## src/rtl/kernel_deadlock_watchdog_pkg.sv

```systemverilog
// Shared types and helpers for the kernel deadlock watchdog.
package kdm_pkg;

    typedef enum logic [1:0] {
        KDM_IDLE     = 2'd0,
        KDM_ARMED    = 2'd1,
        KDM_DEADLOCK = 2'd2
    } kdm_state_e;

    // Index width for n items; a single item still needs one bit.
    function automatic int kdm_width(input int n);
        return (n > 1) ? $clog2(n) : 1;
    endfunction

endpackage

```

## src/rtl/kernel_deadlock_watchdog_if.sv

```systemverilog
// Monitor-side bundle: observed kernel flags and control in, watchdog status out.
// All signals are level-sampled on the rising monitor clock; there is no
// valid/ready handshake, every input is treated as valid on every edge.
interface kdm_if #(
    parameter int NUM_AXIS = 2,
    parameter int NUM_INST = 1,
    parameter int THRESH_W = 16,
    parameter int CNT_W    = 32
);
    localparam int FC_W = kdm_pkg::kdm_width(NUM_AXIS);

    logic [NUM_AXIS-1:0] axis_blk_n;
    logic [NUM_INST-1:0] inst_idle;
    logic [NUM_INST-1:0] inst_block;
    logic                enable;
    logic                clear;
    logic [THRESH_W-1:0] threshold;

    logic                stalled;
    logic                deadlock;
    logic                deadlock_pulse;
    logic [NUM_AXIS-1:0] axis_snap;
    logic [NUM_INST-1:0] inst_snap;
    logic [FC_W-1:0]     first_chan;
    logic                first_chan_valid;
    logic [CNT_W-1:0]    stall_cycles;
    logic [1:0]          state_dbg;

    modport master (
        output axis_blk_n, inst_idle, inst_block, enable, clear, threshold,
        input  stalled, deadlock, deadlock_pulse, axis_snap, inst_snap,
               first_chan, first_chan_valid, stall_cycles, state_dbg
    );

    modport slave (
        input  axis_blk_n, inst_idle, inst_block, enable, clear, threshold,
        output stalled, deadlock, deadlock_pulse, axis_snap, inst_snap,
               first_chan, first_chan_valid, stall_cycles, state_dbg
    );
endinterface

```

## src/rtl/kernel_deadlock_watchdog_prio_enc.sv

```systemverilog
// Lowest-index-first priority encoder over the blocked-channel vector.
module kdm_prio_enc
    import kdm_pkg::*;
#(
    parameter int NUM_AXIS = 2,
    localparam int FC_W = kdm_width(NUM_AXIS)
) (
    input  logic [NUM_AXIS-1:0] vec,
    output logic [FC_W-1:0]     idx,
    output logic                valid
);
    always_comb begin
        idx   = '0;
        valid = |vec;
        // Scan downward so the lowest set bit is the last one written.
        for (int i = NUM_AXIS - 1; i >= 0; i--) begin
            if (vec[i]) begin
                idx = FC_W'(i);
            end
        end
    end
endmodule

```

## src/rtl/kernel_deadlock_watchdog.sv

```systemverilog
// Deadlock watchdog: qualifies a stall condition, requires it to persist for a
// programmable number of cycles, then latches sticky status and a culprit snapshot.
module kernel_deadlock_watchdog
    import kdm_pkg::*;
#(
    parameter int NUM_AXIS = 2,
    parameter int NUM_INST = 1,
    parameter int THRESH_W = 16,
    parameter int CNT_W    = 32
) (
    input logic  kernel_monitor_clock,
    input logic  kernel_monitor_reset,
    kdm_if.slave bus
);
    localparam int FC_W = kdm_width(NUM_AXIS);

    kdm_state_e          state_q, state_d;
    logic [THRESH_W-1:0] run_cnt_q, run_cnt_d;
    logic [CNT_W-1:0]    stall_cycles_q, stall_cycles_d;
    logic                stalled_q, stalled_d;
    logic                deadlock_q, deadlock_d;
    logic                pulse_q, pulse_d;
    logic [NUM_AXIS-1:0] axis_snap_q, axis_snap_d;
    logic [NUM_INST-1:0] inst_snap_q, inst_snap_d;
    logic [FC_W-1:0]     first_chan_q, first_chan_d;
    logic                first_valid_q, first_valid_d;

    logic [NUM_AXIS-1:0] axis_blk;
    logic                stall_raw;
    logic [THRESH_W-1:0] thr_eff;
    logic [THRESH_W-1:0] run_inc;
    logic [FC_W-1:0]     enc_idx;
    logic                enc_valid;
    logic                enter;

    assign axis_blk  = ~bus.axis_blk_n;
    // Every instance must be quiescent (idle or blocked), at least one blocked
    // or a stream blocked, and the kernel must not simply be finished (all idle).
    assign stall_raw = bus.enable
                     & ((|axis_blk) | (|bus.inst_block))
                     & (&(bus.inst_idle | bus.inst_block))
                     & ~(&bus.inst_idle);
    assign thr_eff   = (bus.threshold == '0) ? THRESH_W'(1) : bus.threshold;
    assign run_inc   = (&run_cnt_q) ? run_cnt_q : run_cnt_q + THRESH_W'(1);

    kdm_prio_enc #(.NUM_AXIS(NUM_AXIS)) u_prio_enc (
        .vec   (axis_blk),
        .idx   (enc_idx),
        .valid (enc_valid)
    );

    always_comb begin
        state_d        = state_q;
        run_cnt_d      = run_cnt_q;
        stall_cycles_d = stall_cycles_q;
        stalled_d      = stall_raw;
        deadlock_d     = deadlock_q;
        pulse_d        = 1'b0;
        axis_snap_d    = axis_snap_q;
        inst_snap_d    = inst_snap_q;
        first_chan_d   = first_chan_q;
        first_valid_d  = first_valid_q;
        enter          = 1'b0;

        if (stall_raw && !(&stall_cycles_q)) begin
            stall_cycles_d = stall_cycles_q + CNT_W'(1);
        end

        unique case (state_q)
            KDM_IDLE: begin
                if (stall_raw) begin
                    run_cnt_d = THRESH_W'(1);
                    if (thr_eff == THRESH_W'(1)) enter = 1'b1;
                    else                         state_d = KDM_ARMED;
                end
            end
            KDM_ARMED: begin
                if (stall_raw) begin
                    run_cnt_d = run_inc;
                    // >= so a threshold lowered beneath the run fires immediately.
                    if (run_inc >= thr_eff) enter = 1'b1;
                end else begin
                    state_d   = KDM_IDLE;
                    run_cnt_d = '0;
                end
            end
            KDM_DEADLOCK: ;
            default: state_d = KDM_IDLE;
        endcase

        if (enter) begin
            state_d       = KDM_DEADLOCK;
            deadlock_d    = 1'b1;
            pulse_d       = 1'b1;
            axis_snap_d   = axis_blk;
            inst_snap_d   = bus.inst_block;
            first_chan_d  = enc_idx;
            first_valid_d = enc_valid;
        end

        if (bus.clear) begin
            state_d        = KDM_IDLE;
            run_cnt_d      = '0;
            stall_cycles_d = '0;
            stalled_d      = 1'b0;
            deadlock_d     = 1'b0;
            pulse_d        = 1'b0;
            axis_snap_d    = '0;
            inst_snap_d    = '0;
            first_chan_d   = '0;
            first_valid_d  = 1'b0;
        end
    end

    always_ff @(posedge kernel_monitor_clock or negedge kernel_monitor_reset) begin
        if (!kernel_monitor_reset) begin
            state_q        <= KDM_IDLE;
            run_cnt_q      <= '0;
            stall_cycles_q <= '0;
            stalled_q      <= 1'b0;
            deadlock_q     <= 1'b0;
            pulse_q        <= 1'b0;
            axis_snap_q    <= '0;
            inst_snap_q    <= '0;
            first_chan_q   <= '0;
            first_valid_q  <= 1'b0;
        end else begin
            state_q        <= state_d;
            run_cnt_q      <= run_cnt_d;
            stall_cycles_q <= stall_cycles_d;
            stalled_q      <= stalled_d;
            deadlock_q     <= deadlock_d;
            pulse_q        <= pulse_d;
            axis_snap_q    <= axis_snap_d;
            inst_snap_q    <= inst_snap_d;
            first_chan_q   <= first_chan_d;
            first_valid_q  <= first_valid_d;
        end
    end

    assign bus.stalled          = stalled_q;
    assign bus.deadlock         = deadlock_q;
    assign bus.deadlock_pulse   = pulse_q;
    assign bus.axis_snap        = axis_snap_q;
    assign bus.inst_snap        = inst_snap_q;
    assign bus.first_chan       = first_chan_q;
    assign bus.first_chan_valid = first_valid_q;
    assign bus.stall_cycles     = stall_cycles_q;
    assign bus.state_dbg        = state_q;
endmodule
```

## src/flat_wrapper.sv

```systemverilog
// flat-port wrapper written by rule: the top's interface ports become plain ports
module kernel_deadlock_watchdog_flat import kdm_pkg::*;
#(
    parameter int NUM_AXIS = 2,
    parameter int NUM_INST = 1,
    parameter int THRESH_W = 16,
    parameter int CNT_W    = 32
)
  (kernel_monitor_clock, kernel_monitor_reset, bus_axis_blk_n, bus_inst_idle, bus_inst_block, bus_enable, bus_clear, bus_threshold, bus_stalled, bus_deadlock, bus_deadlock_pulse, bus_axis_snap, bus_inst_snap, bus_first_chan, bus_first_chan_valid, bus_stall_cycles, bus_state_dbg);
  kdm_if #(.NUM_AXIS(NUM_AXIS), .NUM_INST(NUM_INST), .THRESH_W(THRESH_W), .CNT_W(CNT_W)) bus_i ();
  input logic kernel_monitor_clock;
  input logic kernel_monitor_reset;
  input wire logic [$bits(bus_i.axis_blk_n)-1:0] bus_axis_blk_n;
  input wire logic [$bits(bus_i.inst_idle)-1:0] bus_inst_idle;
  input wire logic [$bits(bus_i.inst_block)-1:0] bus_inst_block;
  input wire logic [$bits(bus_i.enable)-1:0] bus_enable;
  input wire logic [$bits(bus_i.clear)-1:0] bus_clear;
  input wire logic [$bits(bus_i.threshold)-1:0] bus_threshold;
  output wire logic [$bits(bus_i.stalled)-1:0] bus_stalled;
  output wire logic [$bits(bus_i.deadlock)-1:0] bus_deadlock;
  output wire logic [$bits(bus_i.deadlock_pulse)-1:0] bus_deadlock_pulse;
  output wire logic [$bits(bus_i.axis_snap)-1:0] bus_axis_snap;
  output wire logic [$bits(bus_i.inst_snap)-1:0] bus_inst_snap;
  output wire logic [$bits(bus_i.first_chan)-1:0] bus_first_chan;
  output wire logic [$bits(bus_i.first_chan_valid)-1:0] bus_first_chan_valid;
  output wire logic [$bits(bus_i.stall_cycles)-1:0] bus_stall_cycles;
  output wire logic [$bits(bus_i.state_dbg)-1:0] bus_state_dbg;
  assign bus_i.axis_blk_n = bus_axis_blk_n;
  assign bus_i.inst_idle = bus_inst_idle;
  assign bus_i.inst_block = bus_inst_block;
  assign bus_i.enable = bus_enable;
  assign bus_i.clear = bus_clear;
  assign bus_i.threshold = bus_threshold;
  assign bus_stalled = bus_i.stalled;
  assign bus_deadlock = bus_i.deadlock;
  assign bus_deadlock_pulse = bus_i.deadlock_pulse;
  assign bus_axis_snap = bus_i.axis_snap;
  assign bus_inst_snap = bus_i.inst_snap;
  assign bus_first_chan = bus_i.first_chan;
  assign bus_first_chan_valid = bus_i.first_chan_valid;
  assign bus_stall_cycles = bus_i.stall_cycles;
  assign bus_state_dbg = bus_i.state_dbg;
  kernel_deadlock_watchdog #(.NUM_AXIS(NUM_AXIS), .NUM_INST(NUM_INST), .THRESH_W(THRESH_W), .CNT_W(CNT_W)) u_core (.kernel_monitor_clock(kernel_monitor_clock), .kernel_monitor_reset(kernel_monitor_reset), .bus(bus_i));
endmodule
```

## config.mk

```make
export PLATFORM = asap7
export DESIGN_NAME = kernel_deadlock_watchdog_flat
export DESIGN_NICKNAME = d
export VERILOG_FILES = /design/src/rtl/kernel_deadlock_watchdog_pkg.sv /design/src/rtl/kernel_deadlock_watchdog_if.sv /design/src/rtl/kernel_deadlock_watchdog_prio_enc.sv /design/src/rtl/kernel_deadlock_watchdog.sv /design/src/flat_wrapper.sv
export SDC_FILE = /design/constraint.sdc
export NUM_CORES = 1
export LEC_CHECK = 0
export ABC_AREA = 1
export BUFFER_PORTS_ARGS = -buffer_cell BUFx3_ASAP7_75t_R
export CORE_UTILIZATION = 55
export CORNER = WC
export DETAILED_ROUTE_END_ITERATION = 16
export GPL_TIMING_DRIVEN = 0
export PLACE_DENSITY = 0.89
export SLEW_MARGIN = 20
export SYNTH_ARGS = -nofsm -noshare
export SYNTH_HDL_FRONTEND = slang
export SYNTH_SLANG_ARGS = --single-unit
export TNS_END_PERCENT = 100
```

## constraint.sdc

```tcl
# times in ps, capacitances in fF
create_clock -name kernel_monitor_clock -period 845 [get_ports kernel_monitor_clock]
set_input_delay 84.5 -clock kernel_monitor_clock [delete_from_list [all_inputs] [get_ports kernel_monitor_clock]]
set_output_delay 84.5 -clock kernel_monitor_clock [all_outputs]
set_load 0.5 [all_outputs]
```

==> impl_results.md, run 1 <==
- Area leader, netlist: DFFASRHQNx1
- Fin area: a little over 80 sq um
- Fin Hold WS: ~23 ps
- Vias/cell: between 6 and 7
- CTS Buf Count: 9
- Commonest cells in the netlist: 102 x INVx1, 71 x NAND2x1, 58 x DFFASRHQNx1, 58 x OAI21x1, 56 x NOR2x1
- Drt drc: 0
- GRT Residual Overflow: 0
- Final nets: approximately 710
- Critical path class: register to register
- Tmin final: just under 800 ps
- Fin. Hold Viols: 0
- Yosys top cell area share: between 30% and 40%
- RSZ-0062 raised after global routing: no
- Library cells used by synthesis: 32
- WP data required: ~900 ps
- Initial core utilization: 56.7%
- CP most frequent cell: NAND2x2
- Outcome: complete, no violations
- Port-buffer cells: 65
- Crit path cell chain: INVx3, NAND2x2, NOR2x2, NAND2x2, NOR2x2, NAND2x2, NOR2x2, NAND2x2, NOR2x2, NAND2x2, NOR2x2, NAND2x2, NOR2x2, NAND2x2, OAI21x1, BUFx6f, NAND2x2, BUFx12f, NAND2x2, OAI21x1
- Core footprint: around 120 sq um
- Dpl hpwl: between 1000 and 1500 um
- Drt first pass iters: 4
- Tcrit/Tclk final: 93.3%
- Crit end category: register
- Vias in the first global route: 4898
- Power Dens Cells: around 1400 nW/um^2
- Final setup violating endpoints: 0
- GP Congestion: between 0.5 and 0.6
- Die ar.: ~170 sq um
- Setup Fix Bufs, Post-CTS: 0
- Clk_skew: between 5 and 6 ps
- Via Count: 4985
- FP Rows: 40
- CTS clk-pin slew, worst paths: between 20 and 30 ps
- Clk Latency, worst-skew pair: a little under 90 ps
- Final Max Slew Viols: 0
- Cell Area, Synth: 67.7 sq um
- # resized after CTS: 0
- CP peak stage delay: roughly 110 ps
- Ys async rst share: 100%
- Hold Buf Count CTS: 0
- H-tree Lvls: 3
- Largest net degree at the start of global routing: 25
- Main area contributors after synthesis: DFFASRHQNx1 32%, OAI21x1 10%, NAND2x1 9.2%
- Relative slew slack: between 60% and 70%
- Sequential cell area fraction in the yosys report: 32.5%
- Max_cap viols: 0
- Data arrival, critical path: 843 ps
- DIE WIDTH: between 10 and 15 um
- Critical path's slowest cell: DFFASRHQNx1
- Die Y: 13.1 um
- Fin Setup TNS: 0 ps
- Avg WL per Cell: between 1.5 and 2 um
- Worst setup SP type: register
- Area growth, synth to finish: 19.4%
- # IOs: 66
- Worst Tran Pin Value: 110 ps
- Min-delay worst type: input pin to asynchronous set/reset pin
- Leakage: roughly 940 nW
- Initial DRC count: just under 100
- YS warnings: 1
- Final ANT Viol Nets: 0
- Clock buffer depth: 2
- First-pass GRT wire length: about 2300 um
- Main synth FF type: DFFASRHQNx1
- FMAX: 1.27 GHz
- Final wirelength: 1350 um
- Num Clock Sinks: 58
- CTS tree: done
- Root Driver: BUFx4
- Most numerous cell in the Yosys netlist: INVx1
- VDD IR-drop max: between 0.6 and 0.7 mV
- Avg Inst Size Synth: between 0.1 and 0.15 sq um
- Total track usage: about 10%
- Post-layout util: 67.6%
- Layout cell share with drive strength beyond 1: 26.6%
- Diodes inserted: 0
- Synth Instances: 549
- Crit-path max FO: 10
- DP Area: between 70 and 80 sq um
- Flops & latches, synth: between 50 and 60
## report_power, final
group	internal, W	switching (W)	leakage [nW]
sequential	0.0000357	0.000000608	105
combinational	0.00000819	0.0000136	796
clock	0.0000350	0.0000219	36.5
total	0.0000789	0.0000361	938
## registers in the layout, indices dropped and copies added (netlist names)
signal	flops
u_core.bus.first_chan_valid	1
u_core.bus.first_chan	1
u_core.bus.deadlock_pulse	1
u_core.bus.deadlock	1
u_core.run_cnt_q	16
u_core.bus.state_dbg	2
u_core.bus.stalled	1
u_core.bus.axis_snap	2
u_core.bus.stall_cycles	32
u_core.bus.inst_snap	1
## metal layers
metal / up-vias / global-route usage [%] / wire length (um)
M1: 1943 / - / -
M2: 2691 / 21.4 / 439
M3: 304 / 22.0 / 705
M4: 47 / 3.60 / 159
M5: 0 / 2.89 / 43
M6: 0 / 0 / 0
M7: - / 0 / 0
## kinds of logic (layout without fill, tap and decap cells)
family | after synthesis | in the layout | synth area share (%)
buffers and inverters | 135 | 218 | 10.6
AO/OA/AOI/OAI | 134 | 134 | 22.4
XOR/XNOR | 18 | 18 | 4.26
flip-flops | 58 | 58 | 32.5
AND/OR/NAND/NOR | 203 | 203 | 30.1
other | 1 | 58 | 0.0646
## placed cells by master (no fill, tap or decap), drive strengths merged
cell type  count
AND2          15
OR5            1
OAI21         58
AND4           4
AOI21         30
XNOR2          1
DFFASRHQN     58
AO32          12
NOR3           3
BUF          111
XOR2          17
OAI22          2
AO21          14
NOR2          63
NAND2         83
OA21          15
AOI22          1
AND3          10
AND5           1
INV          107
AOI211         2
TIEHI         58
OR4            3
OR3            4
NAND3         16
## per-stage QoR
stage,worst slack (ps),cells,power (W)
global route,25.4,769,0.000120
floorplan,123,606,0.0000526
detailed placement,62.7,753,0.0000599
global placement,73.8,751,0.0000589
finish,56.6,769,0.000116
CTS,58.9,768,0.000116
## layout make-up
class	count	area, sq um
Fill cell	600	38.7
Multi-Input combinational cell	355	38.5
Sequential cell	58	22.0
Timing Repair Buffer	68	6.28
Inverter	107	4.77
Tie cell	58	2.54
Buffer	28	2.43
Tap cell	80	2.33
Clock buffer	15	2.03
## path summary, 6_finish.rpt
| kind | startpoint | to | slack, ps | depth (start not counted) |
|---|---|---|---|---|
| worst max-delay path | u_core.bus.stall_cycles[0] | u_core.bus.stall_cycles[23] | 57 | 20 |
| max in group asynchronous | kernel_monitor_reset | u_core.bus.stall_cycles[20] | 675 | 4 |
| worst min-delay path | kernel_monitor_reset | u_core.run_cnt_q[9] | 23 | 2 |
| min in group kernel_monitor_clock | bus_axis_blk_n[0] | u_core.bus.first_chan | 30 | 3 |
| worst max register to register | u_core.bus.stall_cycles[0] | u_core.bus.stall_cycles[23] | 57 | 20 |
| worst min register to register | u_core.bus.axis_snap[1] | u_core.bus.axis_snap[1] | 83 | 1 |
## worst max-delay path, delay by kind of cell, from the launching register on
| kind | cells | cell delay, ps |
|---|---|---|
| AND/OR/NAND/NOR | 15 | 476 |
| buffers and inverters | 3 | 116 |
| flip-flops | 1 | 111 |
| AO/OA/AOI/OAI | 2 | 42 |
No activity file was read; power rests on OpenSTA's default activity.
==> inputs of run 2 (changes only) <==
Settings changed: BUFFER_PORTS_ARGS -buffer_cell BUFx3_ASAP7_75t_R to unset, DONT_BUFFER_PORTS set to 1, PLACE_DENSITY 0.89 to 0.84, SKIP_CTS_REPAIR_TIMING set to 1.
==> impl_results.md, run 2 (synthesis gave the netlist of run 1 again) <==
- Filler instances: 660 (+10%)
- Switch share: 32.1% (+0.92 points)
- Max Used Layer: M5
- Pre-CTS worst setup slack: 65.0 ps (+2.28 ps)
- Crit end category: register
- Crit-path max FO: 10 (unchanged)
- Clk pwr share: 50.7% (+1.6 points)
- Root Driver: BUFx4
- R2R Path End: u_core.bus.stall_cycles[16]
- H-tree Lvls: 3 (unchanged)
- Register-to-register setup slack: 59 ps (+2 ps)
- Fin area: 74.9 sq um (-7.4%)
- Fin. Hold Viols: 0 (unchanged)
- Vias in the first global route: 4665 (-4.8%)
- GP Congestion: 0.542 (-1.3%)
- Clk Latency, worst-skew pair: 92 ps (+3 ps)
- CTS tree: done
- Largest net degree at the start of global routing: 59 (+140%)
- WP data required: 903 ps (+3 ps)
- Final Max Slew Viols: 0 (unchanged)
- CTS clk-pin slew, worst paths: 32 ps (+2 ps)
- Int Power: 0.0000751 W (-4.8%)
- CTS Buf Count: 9 (unchanged)
- Die Y: 13.1 um (unchanged)
- Relative slew slack: 57.8% (-8.0 points)
- Fin Setup TNS: 0 ps (unchanged)
- # IOs: 66 (unchanged)
- Critical path class: register to register
- Die ar.: 172 sq um (unchanged)
- Avg WL per Cell: 1.85 um (+5.7%)
- First-pass GRT wire length: 2170 um (-3.6%)
- Post-layout util: 62.6% (-5.0 points)
- Gate power share: 16.7% (-2.8 points)
- Via Count: 4690 (-5.9%)
- WHS Path Cells: 2
- M2 wire length: 412 um (-6.2%)
- RR Startpoint: u_core.bus.stall_cycles[0]
- Final nets: 644 (-9.2%)
- Initial core utilization: 56.7% (unchanged)
- Final ANT Viol Nets: 0 (unchanged)
- Sw Pwr: 0.0000358 W (-0.87%)
- Leakage: 762 nW (-19%)
- Hold path endpoint: u_core.run_cnt_q[8]
- Register area: 22.0 sq um (unchanged)
- Flop pwr share: 32.6% (+1.2 points)
- Max reg flops: 32 (unchanged)
- M4 wire length: 158 um (-0.63%)
- DIE WIDTH: 13.1 um (unchanged)
- Initial DRC count: 78 (-20%)
- Outcome: complete, no violations
- Dpl hpwl: 1030 um (-6.2%)
- FMAX: 1.27 GHz (+0.25%)
- Final wirelength: 1310 um (-3.1%)
- Num Clock Sinks: 58 (unchanged)
- Data arrival, critical path: 844 ps (about the same)
- Layout cell share with drive strength beyond 1: 19.0% (-7.5 points)
- Reg2reg path depth: 20 (unchanged)
- Multi-input gate area in the final layout: 38.5 sq um (unchanged)
- GRT Residual Overflow: 0 (unchanged)
- Min-delay src: bus_clear
- Commonest non-fill, non-tap cell in the layout: INVx1
- Tcrit/Tclk final: 93.1% (-0.23 points)
- Commonest non-fill, non-tap cells in the layout: 102 x INVx1, 71 x NAND2x1, 58 x OAI21x1, 58 x DFFASRHQNx1, 58 x TIEHIx1
- Total track usage: 10.0% (-0.23 points)
- Max_cap viols: 0 (unchanged)
- FP Rows: 40 (unchanged)
- Tmin final: 786 ps (-1.94 ps)
- Port-buffer cells: 0 (-100%)
- Worst Tran Pin Value: 135 ps (+25.6 ps)
- RSZ-0062 raised after global routing: no
- Final setup violating endpoints: 0 (unchanged)
- VDD IR-drop max: 0.834 mV (+27%)
- Diodes inserted: 0 (unchanged)
- Power Dens Cells: 1490 nW/um^2 (+4.0%)
- M3 WL post-DR: 680 um (-3.5%)
- Fin worst setup slack: 58.5 ps (+1.94 ps)
- Area growth, synth to finish: 10.5%
- Clk_skew: 6.71 ps (+0.922 ps)
- Worst setup SP type: register
- Core footprint: 120 sq um (unchanged)
- Vias/cell: 6.65 (+2.6%)
- Drt first pass iters: 3 (-1)
- Min-delay worst type: input pin to register
- DP Area: 72.6 sq um (-7.9%)
- Drt drc: 0 (unchanged)
- Clock buffer depth: 2 (unchanged)
-- run 2: cell count changes in the layout (fill, tap and decap cells not counted) --
cell / change
BUFx10: -1
BUFx2: +3
BUFx16f: -1
BUFx3: -65
-- run 2: through the flow --
stage,total power [W],hold slack (ps),cells
after floorplan,0.0000526,56.3,606
after global placement,0.0000542,58.1,686
after detailed placement,0.0000544,57.9,686
after CTS,0.000111,-46.5,702
after global routing,0.000116,7.95,705
final,0.000112,14.4,705
-- run 2: per-layer routing --
layer	up-vias	GRT usage, %
M7	-	0
M3	292	21.4
M6	0	0
M5	0	3.64
M4	52	3.70
M2	2532	20.1
M1	1814	-
-- run 2: worst max path at each step --
stage          cells after the start                       start  slack, ps                          end
5_1_grt                           20  u_core.bus.stall_cycles[0]         23  u_core.bus.stall_cycles[16]
4_1_cts                           20  u_core.bus.stall_cycles[0]         60  u_core.bus.stall_cycles[16]
2_1_floorplan                     20  u_core.bus.stall_cycles[0]        123  u_core.bus.stall_cycles[23]
3_3_place_gp                      20  u_core.bus.stall_cycles[0]         74  u_core.bus.stall_cycles[16]
3_5_place_dp                      20  u_core.bus.stall_cycles[0]         65  u_core.bus.stall_cycles[24]
6_report                          20  u_core.bus.stall_cycles[0]         59  u_core.bus.stall_cycles[16]
-- run 2: power by group through the flow --
stage / clock network, W / logic (W) / registers, W
3_3_place_gp: 0 / 0.0000168 / 0.0000374
4_1_cts: 0.0000572 / 0.0000170 / 0.0000364
6_report: 0.0000566 / 0.0000186 / 0.0000364
5_1_grt: 0.0000596 / 0.0000196 / 0.0000365
2_1_floorplan: 0 / 0.0000152 / 0.0000373
3_5_place_dp: 0 / 0.0000170 / 0.0000374
-- run 2: critical path: stages, from the launching register on --
cell         delay [ps]
DFFASRHQNx1         110
INVx3                23
NAND2x2              32
NOR2x2               27
NAND2x2              34
NOR2x2               28
NAND2x2              32
NOR2x2               28
NAND2x2              30
NOR2x2               29
NAND2x2              38
NOR2x2               38
NAND2x2              40
NOR2x2               29
NAND2x2              31
OAI21x1              29
BUFx6f               45
NAND2x2              45
BUFx12f              48
NAND2x2              16
OAI21x1              12
-- run 2: area by class of cell --
cell class              instances  area share (%)
plain buffers                  28            3.25
tie cells                      58            3.39
flip-flops and latches         58            29.4
repair buffers                  3           0.428
clock buffers                  16            2.67
multi-input cells             355            51.4
well taps                      80            3.12
inverters                     107            6.37
==> inputs of run 3 (changes only) <==
Settings changed: CAP_MARGIN set to 15, PLACE_DENSITY 0.84 to 0.74.
==> impl_results.md, run 3 (synthesis gave the netlist of run 1 again) <==
- Die ar.: 172 sq um (unchanged)
- Clock buffer depth: 2 (unchanged)
- Crit end category: register
- Final wirelength: 1290 um (-1.1%)
- H-tree Lvls: 3 (unchanged)
- Crit path from: u_core.bus.stall_cycles[0]
- Fin worst setup slack: 47.4 ps (-11.1 ps)
- Worst Tran Pin Value: 125 ps (-10.4 ps)
- Root Driver: BUFx4
- Min-delay worst type: input pin to asynchronous set/reset pin
- M4 wire length: 102 um (-35%)
- WP data required: 900 ps (-2 ps)
- CTS Buf Count: 9 (unchanged)
- Final ANT Viol Nets: 0 (unchanged)
- Port-buffer cells: 0 (unchanged)
- Initial core utilization: 56.7% (unchanged)
- Clk Latency, worst-skew pair: 90 ps (about the same)
- Area growth, synth to finish: 10.4% (about the same)
- Drt first pass iters: 3 (unchanged)
- Relative slew slack: 61.0% (+3.3 points)
- Avg WL per Cell: 1.83 um (-1.0%)
- Final Max Slew Viols: 0 (unchanged)
- Critical path class: register to register
- Largest net degree at the start of global routing: 59 (unchanged)
- Core footprint: 120 sq um (unchanged)
- RSZ-0062 raised after global routing: no
- # IOs: 66 (unchanged)
- Fin. Hold Viols: 0 (unchanged)
- Dpl hpwl: 1010 um (-2.1%)
- Total track usage: 9.61% (-0.39 points)
- M2 wire length: 445 um (+8.0%)
- Via Count: 4601 (-1.9%)
- GP Congestion: 0.541 (-0.22%)
- Crit-path max FO: 10 (unchanged)
- Leakage: 761 nW (-0.12%)
- Vias in the first global route: 4471 (-4.2%)
- FMAX: 1.25 GHz (-1.4%)
- RR Startpoint: u_core.bus.stall_cycles[0]
- VDD IR-drop max: 0.804 mV (-3.6%)
- First-pass GRT wire length: 2080 um (-4.2%)
- Fin Setup TNS: 0 ps (unchanged)
- Diodes inserted: 0 (unchanged)
- Max reg flops: 32 (unchanged)
- Worst setup SP type: register
- Tcrit/Tclk final: 94.4% (+1.3 points)
- DIE WIDTH: 13.1 um (unchanged)
- Max_cap viols: 0 (unchanged)
- Layout cell share with drive strength beyond 1: 18.9% (-0.13 points)
- CTS tree: done
- Commonest non-fill, non-tap cell in the layout: INVx1
- CTS clk-pin slew, worst paths: 30 ps (about the same)
- Drt drc: 0 (unchanged)
- R2R Path End: u_core.bus.stall_cycles[16]
- Power Dens Cells: 1480 nW/um^2 (-0.47%)
- Final nets: 643 (-0.16%)
- M3 WL post-DR: 668 um (-1.8%)
- Filler instances: 666 (+0.91%)
- Outcome: complete, no violations
- Die Y: 13.1 um (unchanged)
- Worst setup path end: u_core.bus.stall_cycles[16]
- Clk_skew: 6.56 ps (-0.158 ps)
- Initial DRC count: 51 (-35%)
- FP Rows: 40 (unchanged)
- Data arrival, critical path: 853 ps (+9 ps)
- Vias/cell: 6.54 (-1.8%)
- Register-to-register setup slack: 47 ps (-11 ps)
- Reg2reg path depth: 20 (unchanged)
- Total power: 0.000111 W (-0.56%)
- Commonest non-fill, non-tap cells in the layout: 102 x INVx1, 71 x NAND2x1, 58 x OAI21x1, 58 x DFFASRHQNx1, 58 x TIEHIx1
- GRT Residual Overflow: 0 (unchanged)
- Tmin final: 798 ps (+11.1 ps)
- Pre-CTS worst setup slack: 59.7 ps (-5.25 ps)
- Num Clock Sinks: 58 (unchanged)
- Final setup violating endpoints: 0 (unchanged)
-- run 3: changes by cell type in the layout (fill, tap and decap cells not counted), sizes merged --
cell and delta:
BUF -1
-- run 3: final cells by class --
| type | instances | area, sq um | area share [%] |
|---|---|---|---|
| buffer | 28 | 2.43 | 3.25 |
| clock buffer | 16 | 2.00 | 2.67 |
| inverter | 107 | 4.77 | 6.37 |
| multi-input combinational | 355 | 38.5 | 51.5 |
| sequential | 58 | 22.0 | 29.4 |
| tap | 80 | 2.33 | 3.12 |
| tie | 58 | 2.54 | 3.39 |
| timing repair buffer | 2 | 0.248 | 0.331 |
-- run 3: per-stage QoR --
step	util [%]	instances	instance area (sq um)	hold WS [ps]
final	62.6	704	74.8	5.46
after global routing	62.6	704	74.8	2.69
after CTS	62.4	702	74.6	-42.1
after detailed placement	60.7	686	72.6	59.0
after global placement	60.7	686	72.6	57.9
after floorplan	-	606	70.2	56.3
-- run 3: metal layers --
metal | vias to the layer above | share of wire (%) | GRT usage, %
M2 | 2499 | 34 | 19.5
M5 | 0 | 5.7 | 3.99
M7 | - | 0 | 0
M4 | 71 | 7.9 | 2.91
M6 | 0 | 0 | 0
M3 | 217 | 52 | 20.6
M1 | 1814 | - | -
-- run 3: where the power goes --
part | internal, W | switching [W] | leakage, nW | total [W]
combinational | 0.00000568 | 0.0000122 | 620 | 0.0000185
sequential | 0.0000357 | 0.000000610 | 105 | 0.0000364
clock | 0.0000337 | 0.0000224 | 35.1 | 0.0000561
-- run 3: worst min-delay path by stage --
stage	cells past startpoint	from	slack, ps	end
floorplan	0	kernel_monitor_reset	56	u_core.bus.axis_snap[0]
global placement	0	kernel_monitor_reset	58	u_core.bus.deadlock_pulse
global route	1	kernel_monitor_reset	3	u_core.bus.first_chan
CTS	0	kernel_monitor_reset	-42	u_core.run_cnt_q[13]
finish	1	kernel_monitor_reset	5	u_core.bus.inst_snap
detailed placement	0	kernel_monitor_reset	59	u_core.run_cnt_q[13]
-- run 3: worst max-delay path, stage by stage, from the launching register on --
cell         delay (ps)
DFFASRHQNx1         114
INVx3                25
NAND2x2              32
NOR2x2               27
NAND2x2              33
NOR2x2               27
NAND2x2              32
NOR2x2               29
NAND2x2              30
NOR2x2               28
NAND2x2              38
NOR2x2               39
NAND2x2              42
NOR2x2               30
NAND2x2              31
OAI21x1              28
BUFx6f               45
NAND2x2              46
BUFx12f              48
NAND2x2              15
OAI21x1              12
